## src/rtl/hack_rom_loader.sv

```systemverilog
// Boot loader for the Hack instruction memory: receives a framed program image over a byte
// stream, writes it into instruction memory and holds the CPU in reset until the checksum passes.
module hack_rom_loader #(
  parameter int unsigned WORDS          = 1024,
  parameter bit          BOOT_RUN       = 1'b1,
  parameter int unsigned TIMEOUT_CYCLES = 1000000
) (
  input  logic        clk,
  input  logic        rst_n,
  input  logic [7:0]  rx_data,
  input  logic        rx_valid,
  input  logic        load_req,
  input  logic [15:0] cpu_pc,
  output logic [15:0] mem_addr,
  output logic [15:0] mem_wdata,
  output logic        mem_we,
  output logic        cpu_reset,
  output logic        loading,
  output logic        load_error,
  output logic [15:0] words_loaded
);

  localparam int unsigned PtrW = $clog2(WORDS);

  localparam logic [2:0] StIdle   = 3'd0;
  localparam logic [2:0] StLenHi  = 3'd1;
  localparam logic [2:0] StLenLo  = 3'd2;
  localparam logic [2:0] StDataHi = 3'd3;
  localparam logic [2:0] StDataLo = 3'd4;
  localparam logic [2:0] StChk    = 3'd5;
  localparam logic [2:0] StRun    = 3'd6;
  localparam logic [2:0] StError  = 3'd7;

  logic [2:0]      state_q, state_d;
  logic [7:0]      hi_q, hi_d;
  logic [15:0]     len_q, len_d;
  logic [7:0]      chk_q, chk_d;
  logic [PtrW-1:0] ptr_q, ptr_d;
  logic [15:0]     words_q, words_d;
  logic [15:0]     wdata_q, wdata_d;
  logic            we_q, we_d;
  logic            cpu_reset_q, cpu_reset_d;
  logic            loading_q, loading_d;
  logic            err_q, err_d;
  logic [31:0]     tmo_q, tmo_d;

  logic [15:0] len_rx;
  logic        tmo_active;
  logic        tmo_expire;
  logic        last_word;

  assign len_rx     = {hi_q, rx_data};
  assign tmo_active = (state_q >= StLenHi) && (state_q <= StChk);
  assign tmo_expire = tmo_active && !rx_valid && (tmo_q == TIMEOUT_CYCLES - 1);
  assign last_word  = (32'(ptr_q) + 32'd1) == 32'(len_q);

  always_comb begin
    state_d = state_q;
    hi_d    = hi_q;
    len_d   = len_q;
    chk_d   = chk_q;
    ptr_d   = ptr_q;
    words_d = words_q;
    wdata_d = wdata_q;
    we_d    = 1'b0;
    err_d   = err_q;

    // The pointer advances in the write cycle so mem_addr holds the target address meanwhile.
    if (we_q) begin
      ptr_d   = ptr_q + {{(PtrW-1){1'b0}}, 1'b1};
      words_d = words_q + 16'd1;
    end

    if (load_req) begin
      state_d = StIdle;
      err_d   = 1'b0;
    end else if (rx_valid) begin
      case (state_q)
        StIdle: begin
          if (rx_data == 8'hA5) state_d = StLenHi;
        end
        StError: begin
          if (rx_data == 8'hA5) begin
            state_d = StLenHi;
            err_d   = 1'b0;
          end
        end
        StLenHi: begin
          hi_d    = rx_data;
          state_d = StLenLo;
        end
        StLenLo: begin
          len_d = len_rx;
          if (len_rx == 16'd0 || 32'(len_rx) > WORDS) begin
            state_d = StError;
          end else begin
            state_d = StDataHi;
            ptr_d   = '0;
            chk_d   = 8'd0;
            words_d = 16'd0;
          end
        end
        StDataHi: begin
          hi_d    = rx_data;
          chk_d   = chk_q ^ rx_data;
          state_d = StDataLo;
        end
        StDataLo: begin
          chk_d   = chk_q ^ rx_data;
          wdata_d = {hi_q, rx_data};
          we_d    = 1'b1;
          state_d = last_word ? StChk : StDataHi;
        end
        StChk: begin
          state_d = (rx_data == chk_q) ? StRun : StError;
        end
        default: ;
      endcase
    end else if (tmo_expire) begin
      state_d = StError;
    end

    if (state_d == StError && state_q != StError) err_d = 1'b1;

    if (!tmo_active || rx_valid || state_d != state_q) begin
      tmo_d = 32'd0;
    end else begin
      tmo_d = tmo_q + 32'd1;
    end

    loading_d   = (state_d >= StLenHi) && (state_d <= StChk);
    cpu_reset_d = (state_q != StRun);
  end

  always_ff @(posedge clk) begin
    if (!rst_n) begin
      state_q     <= BOOT_RUN ? StRun : StIdle;
      hi_q        <= 8'd0;
      len_q       <= 16'd0;
      chk_q       <= 8'd0;
      ptr_q       <= '0;
      words_q     <= 16'd0;
      wdata_q     <= 16'd0;
      we_q        <= 1'b0;
      cpu_reset_q <= 1'b1;
      loading_q   <= 1'b0;
      err_q       <= 1'b0;
      tmo_q       <= 32'd0;
    end else begin
      state_q     <= state_d;
      hi_q        <= hi_d;
      len_q       <= len_d;
      chk_q       <= chk_d;
      ptr_q       <= ptr_d;
      words_q     <= words_d;
      wdata_q     <= wdata_d;
      we_q        <= we_d;
      cpu_reset_q <= cpu_reset_d;
      loading_q   <= loading_d;
      err_q       <= err_d;
      tmo_q       <= tmo_d;
    end
  end

  assign mem_addr     = (state_q == StRun) ? cpu_pc : 16'(ptr_q);
  assign mem_wdata    = wdata_q;
  assign mem_we       = we_q;
  assign cpu_reset    = cpu_reset_q;
  assign loading      = loading_q;
  assign load_error   = err_q;
  assign words_loaded = words_q;

endmodule
```

## config.mk

```make
export PLATFORM = asap7
export DESIGN_NAME = hack_rom_loader
export DESIGN_NICKNAME = d
export VERILOG_FILES = /design/src/rtl/hack_rom_loader.sv
export SDC_FILE = /design/constraint.sdc
export NUM_CORES = 1
export LEC_CHECK = 0
export ABC_AREA = 1
export BUFFER_PORTS_ARGS = -buffer_cell BUFx2_ASAP7_75t_R
export CAP_MARGIN = 20
export CORE_MARGIN = 1
export CORE_UTILIZATION = 57
export CORNER = TC
export DETAILED_ROUTE_END_ITERATION = 7
export PLACE_DENSITY = 0.9
export SYNTH_ARGS = -nofsm -noshare
export SYNTH_HDL_FRONTEND = slang
export SYNTH_SLANG_ARGS = --single-unit
```

## constraint.sdc

```tcl
# times in ps, capacitances in fF
create_clock -name clk -period 600 [get_ports clk]
set_input_delay 60 -clock clk [delete_from_list [all_inputs] [get_ports clk]]
set_output_delay 60 -clock clk [all_outputs]
set_load 0.5 [all_outputs]
```

* Word-level counts from Yosys, hierarchy flattened
Cells that the tools add are included.
** Operators by class
- $add $sub $neg :: 4
- $lt $le $gt $ge :: 5
- Equal/unequal tests :: 16
- Muxes and demuxes :: 27
- Bitwise logic cells :: 4
- Reductions and logical operators :: 26
** Operators by type and width (count)
- 2-to-1 mux 16 bit :: 6
- 2-to-1 mux 10 bit :: 5
- adder 32 x 1 -> 32 bit (second input constant) :: 1
- == test 32 x 20 -> 1 bit (second input constant) :: 1
- 2-to-1 mux 3 bit :: 6
- case mux 3 bit (6 select lines) :: 1
- adder 16 x 1 -> 16 bit (second input constant) :: 1
- == test 11 x 16 -> 1 bit :: 1
- greater-than comparator 16 x 11 -> 1 bit (second input constant) :: 1
- zero test 16 bit :: 1
- case mux 8 bit (2 select lines) :: 1
- == test 3 bit (second input constant) :: 5
- AND reduction 3 bit :: 4
- adder 10 x 1 -> 11 bit (second input constant) :: 1
- adder 10 x 1 -> 10 bit (second input constant) :: 1
- nonzero test 3 bit :: 3
- == test 8 bit :: 1
- == test 8 bit (second input constant) :: 1
- 2-to-1 mux 8 bit :: 1
- OR reduction 2 bit :: 4
- bitwise XOR 8 bit :: 1
- 2-to-1 mux 1 bit :: 7
- == test 3 x 2 -> 1 bit (second input constant) :: 2
- greater-or-equal comparator 3 x 1 -> 1 bit (second input constant) :: 2
- 13 further kinds :: 24
** Storage, ports and cells
- Register bits after elaboration :: 113
- Input port bits :: 28
- Word-level logic and storage cells :: 94

* Longest topological paths before layout
Gate-level depths: netlist of run 1.
- Depth after elaboration :: 11
- Depth in mapped cells :: 15
- Depth with buffers taken out :: 15

* Least setup slack after synthesis of run 1
OpenSTA, ideal clock, no wires.
- Path kind :: register to register
- Start :: reg ptr_q[0]
- End :: reg tmo_q[10]
- Data arrival time :: 415.0 ps
- Required time :: 579.2 ps
- Setup slack :: 164.2 ps
- Stages on the path, launching flop included :: 15
- Path through :: DFFHQNx1 NOR2x2 NAND2x2 NOR2x2 NAND2x2 NOR2x2 NOR2x1 XOR2x1 NOR2x2 NAND3x2 OAI21x1 NOR2x1 OAI21x1 BUFx12f NOR3x2
** On the way
- Longest elaborated chain between the ends :: 9
** RTL lines
- start, declared :: RTL line 38 : logic [PtrW-1:0] ptr_q, ptr_d;
- start signal, assigned :: RTL line 154 : ptr_q <= ptr_d;
- adder 10 x 1 -> 11 bit :: RTL line 55 : assign last_word = (32'(ptr_q) + 32'd1) == 32'(len_q);
- == test 11 x 16 -> 1 bit :: RTL line 55
- 2-to-1 mux 3 bit :: RTL line 112 : state_d = last_word ? StChk : StDataHi;
- case mux 3 bit (6 select lines) :: RTL line 78 : case (state_q)
- 2-to-1 mux 3 bit :: RTL line 77 : end else if (rx_valid) begin
- 2-to-1 mux 3 bit :: RTL line 74 : if (load_req) begin
- inequality test 3 bit :: RTL line 125 : if (!tmo_active || rx_valid || state_d != state_q) begin
- logical OR 1 bit :: RTL line 125
- OR reduction 2 bit (no line)
- end signal, assigned :: RTL line 161 : tmo_q <= tmo_d;
- end, declared :: RTL line 45 : logic [31:0] tmo_q, tmo_d;
Every way passes these cells.
A chain may end at the register's enable or synchronous reset.

* Worst setup path in the final report of run 1
- Start :: reg ptr_q[0]
- End :: reg tmo_q[5]
The elaborated chain is that of the path after synthesis.

==> results of run 1 <==
## routing by layer
layer	vias up	track usage (%)	share of wire (%)
M3	347	17.34	48
M2	3383	21.79	39
M4	25	3.898	12
M6	0	0	0
M1	2522	-	-
M7	-	0	0
M5	0	1.866	1.1
## final cells by class
type | count | area [µm²]
Clock buffer | 26 | 5.788
Multi-Input combinational cell | 467 | 55.77
Fill cell | 756 | 58.76
Sequential cell | 113 | 32.95
Clock inverter | 6 | 0.5686
Tap cell | 96 | 2.799
Inverter | 120 | 5.278
Timing Repair Buffer | 89 | 6.751
## layout by cell type (no fill, tap or decap), drive strengths merged
cell type and n:
AND2 14, AND3 46, AND4 17, AND5 2, AO21 47, AOI21 31
AOI211 1, BUF 115, DFFHQN 113, INV 126, NAND2 63, NAND3 12
NOR2 53, NOR3 35, OA21 36, OA211 29, OAI21 21, OR2 2
OR3 8, OR4 6, XNOR2 8, XOR2 36
## power by group
group | internal (W) | switching [W] | leakage (nW)
registers | 0.000233 | 0.00000435 | 24.9
clock network | 0.000208 | 0.000102 | 9.47
logic | 0.0000300 | 0.0000480 | 65.4
total | 0.000471 | 0.000154 | 99.7
## kinds of logic (layout without fill, tap and decap cells)
family                    count (synthesis)  in the layout
and+or+nand+nor                         258            258
AOI/OAI and AO/OA                       165            165
xor gates and xnor gates                 44             44
buffers and inverters                   150            241
DFF                                     113            113
## sequential cells by signal, indices dropped and copies added (netlist names), 3 cells and up
name and cells:
ptr_q 10, mem_wdata 16, words_loaded 16, tmo_q 32
hi_q 8, len_q 16, state_q 3, chk_q 8
## worst max-delay path, delay by kind of cell, from the launching register on
family,cells,cell delay [ps]
xor+xnor,1,36
flops,1,77
simple gates,11,277
compound gates,1,22
buf+inv,1,47
## worst max path at each step
stage	end	slack, ps	depth (start not counted)
after detailed placement	tmo_q[14]$_SDFF_PP0_	113	14
after global placement	tmo_q[14]$_SDFF_PP0_	128	14
after global routing	tmo_q[13]$_SDFF_PP0_	89	14
after floorplan	tmo_q[10]$_SDFF_PP0_	164	14
final	tmo_q[5]$_SDFF_PP0_	101	14
after CTS	tmo_q[6]$_SDFF_PP0_	109	14
## per-stage QoR
step / setup WS [ps] / hold slack (ps) / cells / power, W / instance area (µm²)
2_1_floorplan: 164.2 / 53.66 / 730 / 0.0003102 / 97.10
3_3_place_gp: 128.3 / 55.09 / 885 / 0.0003212 / 103.5
3_5_place_dp: 113.2 / 56.72 / 885 / 0.0003218 / 103.5
4_1_cts: 108.7 / 3.650 / 917 / 0.0006271 / 109.9
5_1_grt: 88.65 / 1.324 / 917 / 0.0006383 / 109.9
6_report: 100.7 / 5.163 / 917 / 0.0006252 / 109.9
==> impl_results.md, run 1 <==
- Status: finished clean
- CP startpoint kind: register
- Crit path max fanout: 16
- Nets: 836
- Mapped Nets: 758
- # DRC: 0
- Critical Path Sink Type: register
- Buffer count from post-CTS setup fixing: 0
- Port bufs: 79
- Power Density: 5688 mW/mm²
- Crit-path most repeated cell: NOR2x2
- Post_cts resized: 0
- Max-cap check violation count: 0
- M3 WL: 789 µm
- XOR/XNOR Fraction of Synth Area: 7.282%
- Worst Setup Path Type: reg2reg
- Register bit total from synthesis: 113
- CP max stage cell: DFFHQNx1
- DIE AREA: 226.6 µm²
- Setup violations, final: 0
- Hold Crit Depth: 2
- Hold Path End: mem_wdata[6]$_SDFFE_PN0P_
- Syn Area/Cell: 0.1330 µm²
- Simple-Gate Fraction of Synth Area: 32.22%
- Root Driver: BUFx4
- Worst r2r src: ptr_q[0]$_SDFF_PN0_
- Vias in the first global route: 5,884
- Skew-Pair Late Insertion Delay: 84 ps
- Top cells by area, synth: DFFHQNx1 34%, NOR3x2 9.3%, XOR2x2 5.8%
- Fin. max-slew vios: 0
- Setup TNS: 0 ps
- Synth top area share: 33.93%
- Tcrit/Tclk final: 83.21%
- Reg2Reg Depth: 14
- Max clock buf depth: 2
- M4 wire length: 198 µm
- WL final: 1657 µm
- Ant diodes: 0
- Count leader, synth: INVx1
- HPWL after detailed placement: 1228 µm
- Final min period: 499.3 ps
- Compound-Gate Fraction of Synth Area: 17.93%
- Cell Rows: 48
- Top cells by count, synth: 118 x INVx1, 113 x DFFHQNx1, 60 x NAND2x1, 47 x AO21x1, 46 x AND3x1
- Worst EP required: 664 ps
- Critical path arrival: 564 ps
- R2r setup slk: 101 ps
- Total congestion overflow: 0
- Dominant synthesized flop cell: DFFHQNx1
- M2 Wirelength: 649 µm
- CTS Sinks: 113
- Asr flop ratio synth: 0%
- Die Y: 15.05 µm
- Synth Warn #: 1
- Via count: 6,277
- Clock transition at the registers of the reported paths: 15 ps
- Drt first-iter violations: 147
- H-tree depth: 4
- Fmax: 2003 MHz
- Worst vdd ir: 1.998 mV
- Drt wl/cell: 1.807 µm
- Delay of the slowest critical-path stage: 77 ps
- Num CTS Buffers: 17
- Yosys cell types: 31
- Leak pwr: 99.73 nW
- Core area: 168.7 µm²
- Worst Skew: 5.681 ps
- Critical path launch point: ptr_q[0]$_SDFF_PN0_
- Largest net degree at the start of global routing: 43
- Largest family of logic cells by synthesized area: simple AND/OR/NAND/NOR gates
- Hold Vio Cnt, Final: 0
- Sequential share of the synthesized area: 33.93%
- I/O pins: 80
- Worst hold path type: in2reg
- Slew of the pin with the lowest slew margin: 168.5 ps
- Syn Inst Count: 730
- Post-Syn Area: 97.10 µm²
- Vias per Instance: 6.845
- First-pass DRT Iterations: 4
- Reg-to-Reg End: tmo_q[5]$_SDFF_PP0_
- Post-synthesis adder-cell area fraction: 0%
- GRT Resource Usage Total: 9.175%
- Final ANT Viol Nets: 0
- GP Congestion: 0.5594
- CTS tree: built
- Area Overhead vs Synth: 13.18%
- Critical-path cell list: NOR2x2 > NAND2x2 > NOR2x2 > NAND2x2 > NOR2x2 > NOR2x1 > XOR2x1 > NOR2x2 > NAND3x2 > NAND2x1 > AOI21x1 > NOR2x2 > BUFx6f > NOR3x2
- First-pass GRT wire length: 2722 µm
- Post-layout util: 65.16%
- Fraction of layout cells with a size suffix above 1: 35.44%
- Initial Util: 57.57%
- Largest area contributor in the netlist: DFFHQNx1
- Rel. slew slack: 47.33%
- Hold wc startpoint: rx_data[6]
- Hold-fix buffers, CTS: 0
- Die Wd: 15.05 µm
- RSZ-0062 raised after global routing: false
Note: power is estimated with default switching activity, not from simulation.
==> run 2, diff against run 1 <==
CORE_UTILIZATION = 54   (was 57)
clock period = 410 ps   (was 600 ps; I/O delays follow)
==> impl_results.md, run 2 (synthesis results as in run 1) <==
- Area Overhead vs Synth: 17.04%
- Clock transition at the registers of the reported paths: 15 ps (about the same)
- Buf/Inv on CP: 4 (+3)
- Fraction of layout cells with a size suffix above 1: 38.63% (+3.2 points)
- Slew of the pin with the lowest slew margin: 133.5 ps (-35.00 ps)
- Hold Crit Depth: 3 (+1)
- H-tree depth: 4 (unchanged)
- GRT Resource Usage Total: 9.065% (-0.11 points)
- Commonest non-fill, non-tap cells in the layout: 118 x INVx1, 112 x DFFHQNx1, 91 x BUFx2, 60 x NAND2x1, 47 x AO21x1
- Via count: 6,574 (+4.7%)
- Max clock buf depth: 2 (unchanged)
- M3 WL: 839 µm (+6.3%)
- Worst r2r src: ptr_q[2]$_SDFF_PN0_
- Power Total: 0.0008856 W (+42%)
- CP max stage cell: DFFHQNx1
- Status: finished clean
- Vias in the first global route: 6,048 (+2.8%)
- GR peak layer: M2
- Crit-path most repeated cell: OAI21x1
- I/O pins: 80 (unchanged)
- Worst vdd ir: 2.450 mV (+23%)
- Max FFs per register: 32 (unchanged)
- Crit path max fanout: 7 (-9)
- Num CTS Buffers: 17 (unchanged)
- Nets: 877 (+4.9%)
- Global routing usage on M2: 21.98% (+0.19 points)
- Final min period: 399.4 ps (-99.89 ps)
- Total congestion overflow: 0 (unchanged)
- # DRC: 0 (unchanged)
- CTS Sinks: 113 (unchanged)
- GP Congestion: 0.5656 (+1.1%)
- R2r setup slk: 11 ps (-90 ps)
- Reg2Reg Depth: 16 (+2)
- Critical Path Sink Type: register
- Tcrit/Tclk final: 97.41% (+14 points)
- Hold wc startpoint: rx_data[5]
- Worst hold path type: in2reg
- Core area: 176.5 µm² (+4.6%)
- Placed insts: 906 (+2.4%)
- Fmax: 2504 MHz (+25%)
- Initial Util: 55.03% (-2.5 points)
- Reg-to-Reg End: tmo_q[17]$_SDFF_PP0_
- CTS tree: built
- Worst EP required: 484 ps (-180 ps)
- Setup violations, final: 0 (unchanged)
- Vias per Instance: 6.848 (about the same)
- HPWL after detailed placement: 1279 µm (+4.2%)
- Worst Skew: 5.541 ps (-0.1399 ps)
- Worst Setup Path Type: reg2reg
- Skew-Pair Late Insertion Delay: 84 ps (about the same)
- Cell Rows: 49 (+2.1%)
- M2 Wirelength: 723 µm (+11%)
- Largest net degree at the start of global routing: 42 (-2.3%)
- Final ANT Viol Nets: 0 (unchanged)
- Hold Vio Cnt, Final: 0 (unchanged)
- Root Driver: BUFx4
- CP startpoint kind: register
- Fill cell count: 757 (+0.13%)
- Final Non-Filler Cells: 960 (+4.7%)
- Delay of the slowest critical-path stage: 68 ps (-9 ps)
- Port bufs: 79 (unchanged)
- First-pass GRT wire length: 2850 µm (+4.7%)
- Critical path arrival: 474 ps (-90 ps)
- Critical-path cell list: NOR2x2 > NAND2x2 > NOR2x2 > NAND2x2 > BUFx3 > OAI21x1 > AOI21x1 > NOR2x1 > INVx2 > NAND3x2 > OAI21x1 > NOR2x1 > OAI21x1 > BUFx3 > BUFx4f > NOR3x2
- WL final: 1780 µm (+7.4%)
- Ant diodes: 0 (unchanged)
- Power Density: 7792 mW/mm² (+37%)
- Die Y: 15.41 µm (+2.4%)
- Die Wd: 15.41 µm (+2.4%)
- Drt first-iter violations: 129 (-12%)
- FF+latch area: 32.97 µm² (about the same)
- Rel. slew slack: 58.27% (+11 points)
- Finished Cell Area: 113.7 µm² (+3.4%)
- M4 wire length: 188 µm (-5.1%)
- Area occupied by multi-input gates: 55.77 µm² (unchanged)
- First-pass DRT Iterations: 4 (unchanged)
- Leak pwr: 107.2 nW (+7.5%)
- DIE AREA: 237.4 µm² (+4.8%)
- Critical path's top delay family: simple AND/OR/NAND/NOR gates
- Setup TNS: 0 ps (unchanged)
- Fin. max-slew vios: 0 (unchanged)
- Most common cell after layout, fill and taps aside: INVx1
- Max-cap check violation count: 0 (unchanged)
- Dpl cell area: 105.4 µm² (+1.8%)
- GR Layer Usage M3: 17.09% (-0.25 points)
- Routing usage on M4: 3.097% (-0.80 points)
- Biggest register: tmo_q
- Hold Path End: mem_wdata[5]$_SDFFE_PN0P_
- WHS: 5.112 ps (-0.05045 ps)
- Drt wl/cell: 1.854 µm (+2.6%)
==> run 2: repair_timing <==
item	in CTS	in global routing
hold endpoints to repair	9	1
hold buffers	9	1
setup buffers	0	8
resized for setup	0	20
setup endpoints to repair	0	32
==> run 2: area by class of cell <==
type,count,share of cell area [%]
clock buffer,23,4.349
multi-input combinational,467,49.07
timing repair buffer,130,9.737
tap,98,2.514
inverter,120,4.644
sequential,113,29.01
clock inverter,9,0.6799
==> run 2: power breakdown <==
| group | switching [W] | total (W) | internal (W) |
|---|---|---|---|
| registers | 0.00000506 | 0.000346 | 0.000341 |
| clock network | 0.000150 | 0.000412 | 0.000262 |
| logic | 0.0000741 | 0.000128 | 0.0000536 |
| total | 0.000229 | 0.000886 | 0.000657 |
==> run 2: per-layer routing <==
| metal | share of wire [%] | vias to the layer above |
|---|---|---|
| M1 | - | 2607 |
| M2 | 41 | 3562 |
| M3 | 47 | 371 |
| M4 | 11 | 34 |
| M5 | 1.6 | 0 |
| M6 | 0 | 0 |
| M7 | 0 | - |
==> run 2: worst max path at each step <==
stage,from,to,slack [ps],cells past startpoint
2_1_floorplan,ptr_q[1]$_SDFF_PN0_,tmo_q[10]$_SDFF_PP0_,-23,14
3_3_place_gp,ptr_q[2]$_SDFF_PN0_,tmo_q[0]$_SDFF_PP0_,11,14
3_5_place_dp,ptr_q[2]$_SDFF_PN0_,tmo_q[14]$_SDFF_PP0_,4,15
4_1_cts,ptr_q[2]$_SDFF_PN0_,tmo_q[20]$_SDFF_PP0_,1,15
5_1_grt,ptr_q[2]$_SDFF_PN0_,tmo_q[21]$_SDFF_PP0_,-1,16
6_report,ptr_q[2]$_SDFF_PN0_,tmo_q[17]$_SDFF_PP0_,11,16
==> run 2: worst reg2reg max path, stage delays in order (launching register included) <==
cell	delay, ps
DFFHQNx1	68
NOR2x2	20
NAND2x2	22
NOR2x2	17
NAND2x2	30
BUFx3	27
OAI21x1	12
AOI21x1	15
NOR2x1	23
INVx2	17
NAND3x2	15
OAI21x1	19
NOR2x1	14
OAI21x1	17
BUFx3	27
BUFx4f	34
NOR3x2	15
==> run 2: metrics by stage <==
stage               setup slack [ps]  utilization [%]
global route                  -1.121            64.41
finish                         10.63            64.41
detailed placement             3.767            59.73
CTS                            1.181            63.34
floorplan                     -22.57                -
global placement               10.98            59.73
==> run 3, diff against run 2 <==
SETUP_SLACK_MARGIN = 15.0   (was default)
==> impl_results.md, run 3 (synthesis results as in run 1) <==
- Status: finished clean
- Fraction of layout cells with a size suffix above 1: 39.54% (+0.91 points)
- CTS tree: built
- Nets: 880 (+0.34%)
- Die Wd: 15.41 µm (unchanged)
- H-tree depth: 4 (unchanged)
- Fin. max-slew vios: 0 (unchanged)
- Final min period: 406.0 ps (+6.588 ps)
- R2r setup slk: 4 ps (-7 ps)
- Initial Util: 55.03% (unchanged)
- GRT Resource Usage Total: 9.267% (+0.20 points)
- Core area: 176.5 µm² (unchanged)
- Biggest register: tmo_q
- Max clock buf depth: 2 (unchanged)
- Critical Path Sink Type: register
- Max FFs per register: 32 (unchanged)
- Tcrit/Tclk final: 99.01% (+1.6 points)
- Hold Crit Depth: 4 (+1)
- Critical-path cell list: NOR2x2 > NAND2x2 > NOR2x2 > NAND2x2 > BUFx3 > OAI21x1 > NAND2x1 > OAI21x1 > NOR2x2 > NAND3x2 > NAND2x2 > AOI21x1 > NOR2x2 > BUFx6f > NOR3x2
- Buf/Inv on CP: 2 (-2)
- Final ANT Viol Nets: 0 (unchanged)
- Worst EP required: 478 ps (-6 ps)
- Reg2Reg Depth: 15 (-1)
- Fmax: 2463 MHz (-1.6%)
- Ant diodes: 0 (unchanged)
- Critical path's top delay family: simple AND/OR/NAND/NOR gates
- Worst Setup Path Type: reg2reg
- Worst hold path type: in2reg
- Leak pwr: 110.1 nW (+2.7%)
- DIE AREA: 237.4 µm² (unchanged)
- Vias per Instance: 6.909 (+0.89%)
- Max-cap check violation count: 0 (unchanged)
- First-pass DRT Iterations: 4 (unchanged)
- WL final: 1856 µm (+4.3%)
- Delay of the slowest critical-path stage: 66 ps (-2 ps)
- HPWL after detailed placement: 1265 µm (-1.1%)
- Critical path arrival: 474 ps (about the same)
- Commonest non-fill, non-tap cells in the layout: 116 x INVx1, 112 x DFFHQNx1, 90 x BUFx2, 59 x NAND2x1, 47 x AO21x1
- # DRC: 0 (unchanged)
- Area Overhead vs Synth: 18.60%
- GP Congestion: 0.5691 (+0.62%)
- Total congestion overflow: 0 (unchanged)
- Cell Rows: 49 (unchanged)
- Root Driver: BUFx4
- Reg-to-Reg End: tmo_q[4]$_SDFF_PP0_
- Hold Path End: load_error$_SDFFE_PN0P_
- First-pass GRT wire length: 2909 µm (+2.1%)
- Slew of the pin with the lowest slew margin: 146.7 ps (+13.17 ps)
- I/O pins: 80 (unchanged)
- Skew-Pair Late Insertion Delay: 84 ps (about the same)
- Worst Skew: 5.541 ps (-0.0002100 ps)
- Die Y: 15.41 µm (unchanged)
- Setup violations, final: 0 (unchanged)
- RSZ-0062 raised after global routing: true
- Hold wc startpoint: load_req
- Most common cell after layout, fill and taps aside: INVx1
- Stages on worst setup path: 15 (-1)
- Largest net degree at the start of global routing: 42 (unchanged)
- Hold Vio Cnt, Final: 0 (unchanged)
- Rel. slew slack: 54.16% (-4.1 points)
- Drt wl/cell: 1.927 µm (+3.9%)
- CP max stage cell: DFFHQNx2
- Crit-path most repeated cell: NOR2x2
- Worst vdd ir: 2.802 mV (+14%)
- Drt first-iter violations: 175 (+36%)
- CP startpoint kind: register
- Num CTS Buffers: 17 (unchanged)
- Vias in the first global route: 6,153 (+1.7%)
- Crit path max fanout: 6 (-1)
- CTS Sinks: 113 (unchanged)
- WHS: 5.807 ps (+0.6949 ps)
- Via count: 6,653 (+1.2%)
- Setup TNS: 0 ps (unchanged)
- Power Density: 7810 mW/mm² (+0.23%)
- Worst r2r src: ptr_q[0]$_SDFF_PN0_
- Port bufs: 79 (unchanged)
- Clock transition at the registers of the reported paths: 15 ps (about the same)
==> run 3: cell types whose count changed in the layout (fill, tap and decap cells not counted), sizes merged <==
cell / delta
BUF: +2
CKINVDC: +1
==> run 3: final cells by class <==
type | instances | area, µm²
inverter | 120 | 5.307
timing repair buffer | 133 | 12.04
fill | 669 | 61.29
clock buffer | 22 | 4.768
clock inverter | 10 | 1.225
multi-input combinational | 467 | 56.00
sequential | 113 | 32.97
tap | 98 | 2.858
==> run 3: worst max-delay path by stage <==
stage                          startpoint                           to  slack [ps]
detailed placement  state_q[1]$_SDFF_PN1_         tmo_q[28]$_SDFF_PP0_           8
finish                ptr_q[0]$_SDFF_PN0_          tmo_q[4]$_SDFF_PP0_           4
CTS                   ptr_q[1]$_SDFF_PN0_          tmo_q[1]$_SDFF_PP0_          14
global route          ptr_q[1]$_SDFF_PN0_         tmo_q[25]$_SDFF_PP0_          -8
floorplan             ptr_q[1]$_SDFF_PN0_         tmo_q[10]$_SDFF_PP0_         -22
global placement    state_q[0]$_SDFF_PN0_  words_loaded[10]$_SDFF_PN0_          13
==> run 3: what timing repair did <==
item,in CTS,in global routing
pin swaps,1,9
hold buffers,9,2
setup buffers,3,7
cloned,3,3
resized for setup,14,22
endpoints found under the hold margin,9,2
setup endpoints to repair,35,40
==> run 3: tightest hold or removal path: stages <==
cell and delay [ps]:
BUFx2 13, BUFx2 20, OR3x1 18, AOI21x1 9
==> run 3: layer usage <==
layer / routed length [µm] / GRT usage, %
M2: 684 / 20.87
M3: 956 / 18.60
M4: 161 / 2.804
M5: 54 / 2.863
M6: 0 / 0
M7: 0 / 0
==> run 3: metrics by stage <==
| step | cells | instance area, µm² | total power (W) | worst slack [ps] | utilization [%] |
|---|---|---|---|---|---|
| finish | 963 | 115.2 | 0.0008995 | 4.043 | 65.26 |
| global route | 963 | 115.2 | 0.0009186 | -8.476 | 65.26 |
| CTS | 951 | 113.2 | 0.0008917 | 13.93 | 64.14 |
| detailed placement | 904 | 105.4 | 0.0004754 | 7.899 | 59.73 |
| global placement | 904 | 105.4 | 0.0004742 | 12.94 | 59.73 |
| floorplan | 730 | 97.12 | 0.0004539 | -22.25 | - |
==> run 3: power by group <==
| part | internal, W | total, W | switching, W |
|---|---|---|---|
| Combinational | 0.0000587 | 0.000136 | 0.0000769 |
| Clock | 0.000258 | 0.000418 | 0.000160 |
| Sequential | 0.000340 | 0.000346 | 0.00000554 |
| Total | 0.000657 | 0.000899 | 0.000242 |
